$ cat config.mk
export PLATFORM = asap7
export DESIGN_NAME = fifo_rd_ctrl
export DESIGN_NICKNAME = d
export VERILOG_FILES = /design/src/rtl/fifo_rd_ctrl.sv
export SDC_FILE = /design/constraint.sdc
export NUM_CORES = 1
export LEC_CHECK = 0
export ABC_AREA = 1
export BUFFER_PORTS_ARGS = -buffer_cell BUFx4_ASAP7_75t_R
export CORE_MARGIN = 2.5
export CORE_UTILIZATION = 45
export CORNER = BC
export DETAILED_ROUTE_END_ITERATION = 12
export GPL_TIMING_DRIVEN = 0
export PLACE_DENSITY = 0.69
export SYNTH_ARGS = -nofsm -noshare
export SYNTH_HDL_FRONTEND = slang
export SYNTH_SLANG_ARGS = --single-unit
$ cat constraint.sdc
# times in ps, capacitances in fF
create_clock -name clk -period 260 [get_ports clk]
set_input_delay 52 -clock clk [delete_from_list [all_inputs] [get_ports clk]]
set_output_delay 52 -clock clk [all_outputs]
set_load 2 [all_outputs]
$ cat src/rtl/fifo_rd_ctrl.sv
// Read-side control for the dual-clock FIFO: read pointers, empty/almost-empty, underflow, read-valid.
// Optional macro FIFO_RD_LEVEL_EN adds the rd_level output and a level-based almost_empty.
module fifo_rd_ctrl #(
    parameter int ADDR_W          = 4,
    parameter int ALMOST_EMPTY_TH = 2
) (
    input  logic              clk,
    input  logic              rst_n,
    input  logic              i_rd_en,
    input  logic              i_err_clr,
    input  logic [ADDR_W:0]   i_rq2_wptr,
    output logic [ADDR_W-1:0] o_rd_addr,
    output logic [ADDR_W:0]   o_rd_ptr,
    output logic              o_rd_valid,
    output logic              o_empty,
    output logic              o_almost_empty,
    output logic              o_underflow_err
`ifdef FIFO_RD_LEVEL_EN
    ,
    output logic [ADDR_W:0]   o_rd_level
`endif
);

    logic [ADDR_W:0] r_rbin;
    logic [ADDR_W:0] r_rd_ptr;
    logic            r_empty;
    logic            r_rd_valid;
    logic            r_underflow_err;

    logic [ADDR_W:0] w_rbin_next;
    logic [ADDR_W:0] w_gray_next;
    logic            w_rd_accept;
    logic            w_underflow;

    function automatic logic [ADDR_W:0] bin2gray(input logic [ADDR_W:0] b);
        return b ^ (b >> 1);
    endfunction

    assign w_rd_accept = i_rd_en & ~r_empty;
    assign w_underflow = i_rd_en & r_empty;
    assign w_rbin_next = r_rbin + {{ADDR_W{1'b0}}, w_rd_accept};
    assign w_gray_next = bin2gray(w_rbin_next);

    // Empty compares next Gray pointer against the synchronized write pointer as sampled this edge.
    always_ff @(posedge clk or negedge rst_n) begin
        if (!rst_n) begin
            r_rbin          <= '0;
            r_rd_ptr        <= '0;
            r_empty         <= 1'b1;
            r_rd_valid      <= 1'b0;
            r_underflow_err <= 1'b0;
        end else begin
            r_rbin     <= w_rbin_next;
            r_rd_ptr   <= w_gray_next;
            r_empty    <= (w_gray_next == i_rq2_wptr);
            r_rd_valid <= w_rd_accept;
            if (w_underflow) begin
                r_underflow_err <= 1'b1;
            end else if (i_err_clr) begin
                r_underflow_err <= 1'b0;
            end
        end
    end

    assign o_rd_addr       = r_rbin[ADDR_W-1:0];
    assign o_rd_ptr        = r_rd_ptr;
    assign o_rd_valid      = r_rd_valid;
    assign o_empty         = r_empty;
    assign o_underflow_err = r_underflow_err;

`ifdef FIFO_RD_LEVEL_EN
    localparam logic [ADDR_W:0] AE_TH = (ADDR_W+1)'(ALMOST_EMPTY_TH);

    logic [ADDR_W:0] w_wbin;
    logic [ADDR_W:0] w_level;
    logic [ADDR_W:0] r_rd_level;
    logic            r_almost_empty;

    function automatic logic [ADDR_W:0] gray2bin(input logic [ADDR_W:0] g);
        logic [ADDR_W:0] b;
        b[ADDR_W] = g[ADDR_W];
        for (int i = ADDR_W - 1; i >= 0; i--) begin
            b[i] = b[i+1] ^ g[i];
        end
        return b;
    endfunction

    // Level wraps modulo 2**(ADDR_W+1); the extra MSB keeps a full FIFO distinct from empty.
    assign w_wbin  = gray2bin(i_rq2_wptr);
    assign w_level = w_wbin - w_rbin_next;

    always_ff @(posedge clk or negedge rst_n) begin
        if (!rst_n) begin
            r_rd_level     <= '0;
            r_almost_empty <= 1'b1;
        end else begin
            r_rd_level     <= w_level;
            r_almost_empty <= (w_level <= AE_TH);
        end
    end

    assign o_rd_level     = r_rd_level;
    assign o_almost_empty = r_almost_empty;
`else
    assign o_almost_empty = r_empty;
`endif

endmodule

# After elaboration in Yosys (flattened, before gate mapping)
# Cells that the tools add are included.
[word_totals]
latch_bits = 0
rom_bits = 0
ramBits = 0
ff_bits = 13
wordCells = 14
output_inout_bits = 13
inputBits = 9
mem_count = 0
[classes]
n_addsub = 1
reduce_logical = 1
shift = 0
order_cmp = 0
n_eq_ne = 1
bitwise = 4
muxes = 2
div_mod_pow = 0
multipliers = 0
[ops]
columns = ["op", "count"]
rows = [
  ["5-bit by 1-bit adder with 5-bit output", 1],
  ["5-bit == test", 1],
  ["5-bit by 4-bit XOR with 5-bit output", 1],
  ["1-bit bitwise AND", 2],
  ["1-bit 2-to-1 mux", 2],
  ["2-bit nonzero test", 1],
  ["1-bit NOT", 1],
]

# Logic depth before layout (Yosys ltp)
# Gate-level depths: netlist (run 1).
[logic_depth]
ltp_word = 5
depth_mapped = 8
depth_no_buf = 8

# Worst setup path before layout (run 1)
# Ideal clock, no wire load.
[synth_path]
path_type = "reg2reg"
startpoint = "reg r_empty, in the netlist o_almost_empty"
endpoint = "reg r_empty, in the netlist o_almost_empty"
setup_ps = 15.1
synth_period_minus_slack_ps = 180.5
stages_incl_launch_ff = 8
required_time_ps = 244.9
path_buffers = 0
slack_ps = 79.5
arrival_ps = 165.4
path_cell_list = "DFFASRHQNx1 -> NAND2x2 -> NOR3x2 -> NAND2x1 -> OAI21x1 -> AOI21x1 -> NOR2x1 -> NOR3x1"
[synth_via]
elab_chain_len = 5
[synth_rtl]
columns = ["element", "line", "source"]
rows = [
  ["from (decl)", "26", "logic r_empty;"],
  ["from (signal assigned)", "55", "r_empty <= (w_gray_next == i_rq2_wptr);"],
  ["1-bit NOT", "39", "assign w_rd_accept = i_rd_en & ~r_empty;"],
  ["1-bit bitwise AND", "39", ""],
  ["5-bit by 1-bit adder with 5-bit output", "41", "assign w_rbin_next = r_rbin + {{ADDR_W{1'b0}}, w_rd_accept};"],
  ["5-bit by 4-bit XOR with 5-bit output", "36", "return b ^ (b >> 1);"],
  ["5-bit == test", "55", ""],
]
# Every way passes these cells.
# A chain may end at the register's enable or synchronous reset.

# Final worst setup path (run 1)
[layout_path]
startpoint = "reg r_empty, in the netlist o_almost_empty"
endpoint = "out o_empty"
[layout_lines]
columns = ["element", "line", "source"]
rows = [
  ["to (decl)", "15", "output logic o_empty,"],
]
# No word-level cell between the ends.

==> run metrics, run 1 <==
core region area=25.46 um2; GP Congestion=0.4585; number of global-route vias before repair=783; Die H=10.32 um; post-synthesis compound-gate area fraction=22.97%; total wire length=222 um; outcome=complete, no violations; setup repair bufs after CTS=0; Netlist cell types=23; largest net degree at the start of global routing=13; critical path class=flip-flop to primary output; maxcap violations=0; die footprint=106.6 um2; largest family of logic cells by synthesized area=simple AND/OR/NAND/NOR gates; # port buffers=21; relative slew slack=83.53%; arrival time worst endpoint=145 ps; top-count cell post-synth=INVx1; CP startpoint kind=flip-flop; Post-Route Setup TNS=0 ps; Slew @ Worst Pin=52.71 ps; layout cell share with drive strength beyond 1=32.31%; Setup crit end kind=primary output; CTS tree=built; XOR/XNOR Fraction of Synth Area=3.886%; Synth area leaders=DFFASRHQNx1 (36%), AOI21x1 (10%), OAI21x1 (9.1%); CTS Hold Bufs=0; Reg power frac=22.1%; number of H-tree levels=1; wire length of the first global-routing pass=378 um; TritonCTS buffer count=3; sequential area share after synthesis=35.66%; First DRT Iteration DRCs=27; Worst EP required=208 ps; non-filler cells, final=166; Nets=140; Area Overhead vs Synth=31.88%; WL/cell=1.337 um; Combinational Power Share=68.0%; Pleak=0.007956 uW; Simple-Gate Fraction of Synth Area=24.46%; Adder-Cell Fraction of Synth Area=0%; unrepaired setup endpoints after global routing=false; Max VDD drop=0.01168 V; fin crit period=197.2 ps; Synth area leader=DFFASRHQNx1; Sw Ratio=46.38%; Clock Power Share=9.9%; Pwr Density=33,150 nW/um2; post-cts sizing count=0; Fmax=5072 MHz; Root Buffer Master=BUFx2; Synth Area per Inst=0.1357 um2; Internal=299.0 uW; Gate Count Post-Synth=94; Final Max Tran Viols=0; CP max stage delay=63 ps; Die W=10.32 um; row count=18; endpoints failing hold=0; DRT Pass-1 Iters=2; critical path peak fanout=5; Worst Hold Margin=20.56 ps; #FFs+latches synth=12; Antenna diodes=0; Synth top cells by count=INVx1 (16), DFFASRHQNx1 (12), AOI21x1 (11), NAND2x1 (11), OAI21x1 (10); # clock sinks=12; CP cell instances=INVx1 -> BUFx2 -> BUFx4; Top FF cell, synth=DFFASRHQNx1; CP max-delay cell=DFFASRHQNx1; top cell type's share of synthesized area=35.66%; dpl hpwl=201.7 um; Initial Utilization=50.12%; Worst-Skew Late Latency=30 ps; Clock Tree Buf Depth=2; Tcrit/Tclk final=75.83%; CP Buf/Inv Count=3; via density per instance=4.837; clock slew at reported path FFs=16 ps; worst hold-check path type=primary input to asynchronous set/reset pin; Cells after DPL=162; FFs w/ async S/R, synth=100.0%; Yosys Warn Count=1; Final Skew=1.891 ps; Sw Pwr=258.7 uW; post-route ant nets=0; final setup fails=0; IO Pins=22; via count=803; DRC=0; Layout fillers=143; GRT Residual Overflow=0; GRT Overall Usage=2.736%; CP top delay family=flip-flops; Synth Cell Area=12.76 um2
[power groups by stage]
stage                     Sequential, uW  Combinational [uW]  Clock [uW]
final                                123                 379        55.1
after global routing                 125                 398        58.3
after CTS                            124                 385        55.6
after detailed placement             126                 384           0
after global placement               125                 381           0
after floorplan                      124                 299           0
[state kept, by name (all words and copies together), names as in the netlist]
signal	flops
r_rbin	5
o_rd_ptr	4
o_underflow_err	1
o_rd_valid	1
o_almost_empty	1
[routing by layer]
layer	wire [um]	up-vias	track usage, %
M1	-	343	-
M2	104	418	6.513
M3	88	30	4.343
M4	12	12	0.6662
M5	17	0	1.945
M6	0	0	0
M7	0	-	0
[per-stage QoR]
stage                     worst slack, ps  total power, uW  utilization, %  instance area, um2
after floorplan                     79.55            423.5               -               13.24
after global placement              62.04            506.1           64.55               16.43
after detailed placement            62.40            509.6           64.55               16.43
after CTS                           62.27            564.2           66.09               16.83
after global routing                56.85            581.6           66.09               16.83
final                               62.83            557.8           66.09               16.83
[cell type report]
class                           count  area (um2)  share of cell area, %
Inverter                           21       1.035                  6.153
Multi-Input combinational cell     54       6.546                  38.91
Buffer                              6      0.5832                  3.466
Tap cell                           36       1.050                  6.239
Clock buffer                        4      0.3937                  2.340
Sequential cell                    12       4.549                  27.04
Timing Repair Buffer               21       2.143                  12.74
Tie cell                           12      0.5249                  3.120
[path summary, 6_finish.rpt]
kind,startpoint,to,slack [ps],cells past startpoint
worst max-delay path,o_almost_empty,o_empty,63,3
worst min-delay path,rst_n,o_rd_ptr[0],21,1
worst max register to register,o_almost_empty,o_almost_empty,65,7
worst min register to register,o_underflow_err,o_underflow_err,47,2
max in group asynchronous,rst_n,o_almost_empty,218,1
min in group clk,i_err_clr,o_underflow_err,42,3
[cells in the final DEF, fill, tap and decap left out, drive strengths merged, types with 2 or more instances in the layout]
cell,instances
OAI21,10
AOI211,2
NOR2,8
NOR3,3
BUF,31
TIEHI,12
XOR2,3
NAND2,12
DFFASRHQN,12
AOI21,11
NAND3,3
INV,21
[cell families after synthesis]
family | count (synthesis)
AND/OR/NAND/NOR | 27
XOR/XNOR | 3
other | 1
buffers and inverters | 27
flip-flops | 12
AO/OA/AOI/OAI | 24
Power figures use the tool's default switching activity.
==> inputs of run 2 (changes only) <==
--- a/config.mk
+++ b/config.mk
@@ -5,14 +5,14 @@
 export SDC_FILE = /design/constraint.sdc
 export NUM_CORES = 1
 export LEC_CHECK = 0
-export ABC_AREA = 1
+export ABC_AREA = 0
 export BUFFER_PORTS_ARGS = -buffer_cell BUFx4_ASAP7_75t_R
 export CORE_MARGIN = 2.5
 export CORE_UTILIZATION = 45
 export CORNER = BC
 export DETAILED_ROUTE_END_ITERATION = 12
 export GPL_TIMING_DRIVEN = 0
-export PLACE_DENSITY = 0.69
+export PLACE_DENSITY = 0.7
 export SYNTH_ARGS = -nofsm -noshare
 export SYNTH_HDL_FRONTEND = slang
 export SYNTH_SLANG_ARGS = --single-unit
==> constraint.sdc (replaced) <==
# times in ps, capacitances in fF
create_clock -name clk -period 200 [get_ports clk]
set_input_delay 40 -clock clk [delete_from_list [all_inputs] [get_ports clk]]
set_output_delay 40 -clock clk [all_outputs]
set_load 2 [all_outputs]
==> run 2 against run 1 <==
  * Synthesized area decreased by 15%
  * Routed wire length down 3.6%
  * Synthesized cell count decreased by 18%
  * Sequential share of layout area up 3.7 points
  * Setup slack got worse by 50 ps
  * Global-route usage is 0.064 points higher
  * Sequential power increased by 54%
==> run metrics, run 2 <==
Internal=402.7 uW (+35%); fin crit period=187.3 ps; Gate Count Post-Synth=77 (-18%); r2r worst-path depth=6 (-1); endpoints failing hold=0 (unchanged); Pleak=0.008289 uW (+4.2%); Netlist cell types=24 (+4.3%); Reg power frac=30.2% (+8.1 points); critical path peak fanout=7 (+2); post-route ant nets=0 (unchanged); final setup fails=0 (unchanged); most common cell after layout, fill and taps aside=BUFx4; post-cts sizing count=0 (unchanged); setup repair bufs after CTS=0 (unchanged); Sw Ratio=35.52% (-11 points); FFs w/ async S/R, synth=100.0% (unchanged); Final Skew=2.111 ps (+0.2197 ps); Top FF cell, synth=DFFASRHQNx1; number of flip-flops in the largest register=5 (unchanged); CTS Hold Bufs=0 (unchanged); clock slew at reported path FFs=17 ps (about the same); IO Pins=22 (unchanged); #FFs+latches synth=12 (unchanged); outcome=complete, no violations; GRT Residual Overflow=0 (unchanged); Layout fillers=134 (-6.3%); Slew @ Worst Pin=53.64 ps (+0.9330 ps); Synth area leader=DFFASRHQNx1; DRT Pass-1 Iters=2 (unchanged); Die H=9.896 um (-4.1%); # port buffers=21 (unchanged); Synth Area per Inst=0.1401 um2 (+3.2%); Synth Cell Area=10.79 um2 (-15%); Yosys Warn Count=1 (unchanged); critical path class=flip-flop to flip-flop; number of global-route vias before repair=670 (-14%); total wire length=214 um (-3.6%); Final Core Density=67.09% (+0.99 points); Area Overhead vs Synth=37.16%; # clock sinks=12 (unchanged); Max VDD drop=0.01359 V (+16%); Root Buffer Master=BUFx2; Worst Hold Margin=7.983 ps (-12.58 ps); number of H-tree levels=1 (unchanged); die footprint=97.93 um2 (-8.1%); CTS tree=built; Clock Power Share=11.7% (+1.8 points); core region area=22.06 um2 (-13%); worst hold-check path type=primary input to asynchronous set/reset pin; GP Congestion=0.4788 (+4.4%); FF/Latch Area=4.549 um2 (unchanged); via count=752 (-6.4%); Pwr Density=42,210 nW/um2 (+27%); GRT Overall Usage=2.799% (+0.064 points); top cell type's share of synthesized area=42.16% (+6.5 points); Clock Tree Buf Depth=2 (unchanged); Die W=9.896 um (-4.1%); row count=17 (-1); area occupied by multi-input gates=5.190 um2 (-21%); Setup crit end kind=flip-flop; Combinational Power Share=58.1% (-9.9 points); most frequent cells in the layout=BUFx4 (21), INVx1 (12), DFFASRHQNx1 (12), TIEHIx1 (12); Post-Route Setup TNS=0 ps (unchanged); Sw Pwr=221.9 uW (-14%); maxcap violations=0 (unchanged); dpl hpwl=181.9 um (-9.8%); WL/cell=1.456 um (+8.9%); Synth area leaders=DFFASRHQNx1 (42%), XNOR2x2 (8.9%), AND5x1 (6.5%); Worst EP required=219 ps (+11 ps); via density per instance=5.116 (+5.8%); Initial Utilization=48.91% (-1.2 points); First DRT Iteration DRCs=18 (-33%); CP Launch Point=o_almost_empty; Worst-Skew Late Latency=30 ps (about the same); Antenna diodes=0 (unchanged); CP startpoint kind=flip-flop; arrival time worst endpoint=206 ps (+61 ps); wire length of the first global-routing pass=343 um (-9.3%); sequential area share after synthesis=42.16% (+6.5 points); Nets=123 (-12%); layout cell share with drive strength beyond 1=46.90% (+15 points); largest net degree at the start of global routing=13 (unchanged); Fmax=5340 MHz; unrepaired setup endpoints after global routing=false; total power=624.6 uW (+12%); TritonCTS buffer count=3 (unchanged); Worst R2R Start=o_almost_empty; Final Max Tran Viols=0 (unchanged); relative slew slack=83.24% (-0.29 points); Tcrit/Tclk final=93.63%; Synth top cells by count=DFFASRHQNx1 (12), INVx1 (12), AND5x1 (6), XNOR2x2 (6), AND2x2 (5); DRC=0 (unchanged); largest register by flop count=r_rbin
-- run 2: cell count changes after synthesis, moves of 3 or more --
cell / change
AOI21x1: -11
NAND2x1: -11
OAI21x1: -10
AND5x1: +6
XNOR2x2: +6
AND2x2: +4
INVx1: -4
NOR2x1: -4
AND4x1: +3
AO21x1: +3
NAND3x1: -3
OA21x2: +3
XNOR2x1: +3
-- run 2: final cells by class --
| cell class | instances | share of cell area (%) |
|---|---|---|
| tap | 34 | 6.700 |
| timing repair buffer | 21 | 14.48 |
| sequential | 12 | 30.74 |
| inverter | 17 | 5.813 |
| clock buffer | 4 | 2.660 |
| tie | 12 | 3.547 |
| multi-input combinational | 45 | 35.07 |
| buffer | 2 | 0.9852 |
-- run 2: critical path, stage by stage (launching register included) --
cell	delay, ps
DFFASRHQNx1	50
NAND2x2	18
INVx5	10
AND4x2	35
AND5x1	31
OR3x1	12
OA211x2	18
-- run 2: per-stage QoR --
| stage | area [um2] | std cells | setup WS, ps |
|---|---|---|---|
| after floorplan | 11.27 | 88 | 20.64 |
| after global placement | 14.41 | 143 | 8.406 |
| after detailed placement | 14.41 | 143 | 8.414 |
| after CTS | 14.80 | 147 | 13.08 |
| after global routing | 14.80 | 147 | 8.109 |
| final | 14.80 | 147 | 12.73 |
-- run 2: routing by layer --
| metal | wire length [um] | GRT usage, % | up-vias |
|---|---|---|---|
| M7 | 0 | 0 | - |
| M6 | 0 | 0 | 0 |
| M5 | 11 | 1.487 | 0 |
| M4 | 26 | 1.962 | 12 |
| M3 | 85 | 4.109 | 41 |
| M2 | 90 | 6.417 | 390 |
| M1 | - | - | 309 |
-- run 2: worst paths after layout --
kind | end | slack (ps)
worst max-delay path | o_almost_empty | 13
worst min-delay path | o_rd_valid | 8
worst max register to register | o_almost_empty | 13
worst min register to register | o_underflow_err | 47
max in group asynchronous | o_almost_empty | 171
min in group clk | o_underflow_err | 28
-- run 2: power by group through the flow --
stage	registers, uW	logic, uW	clock network, uW
after floorplan	187	266	0
after global placement	191	365	0
after detailed placement	191	368	0
after CTS	189	369	74.6
after global routing	192	382	78.0
final	189	363	72.9
-- run 2: cells by family (layout without fill, tap and decap cells) --
| kind of cell | after synthesis | after routing | synth area share [%] |
|---|---|---|---|
| buffers and inverters | 19 | 44 | 9.324 |
| and+or+nand+nor | 26 | 26 | 24.19 |
| AOI/OAI and AO/OA | 9 | 9 | 8.649 |
| xor gates and xnor gates | 10 | 10 | 15.27 |
| DFF | 12 | 12 | 42.16 |
| other | 1 | 12 | 0.4054 |
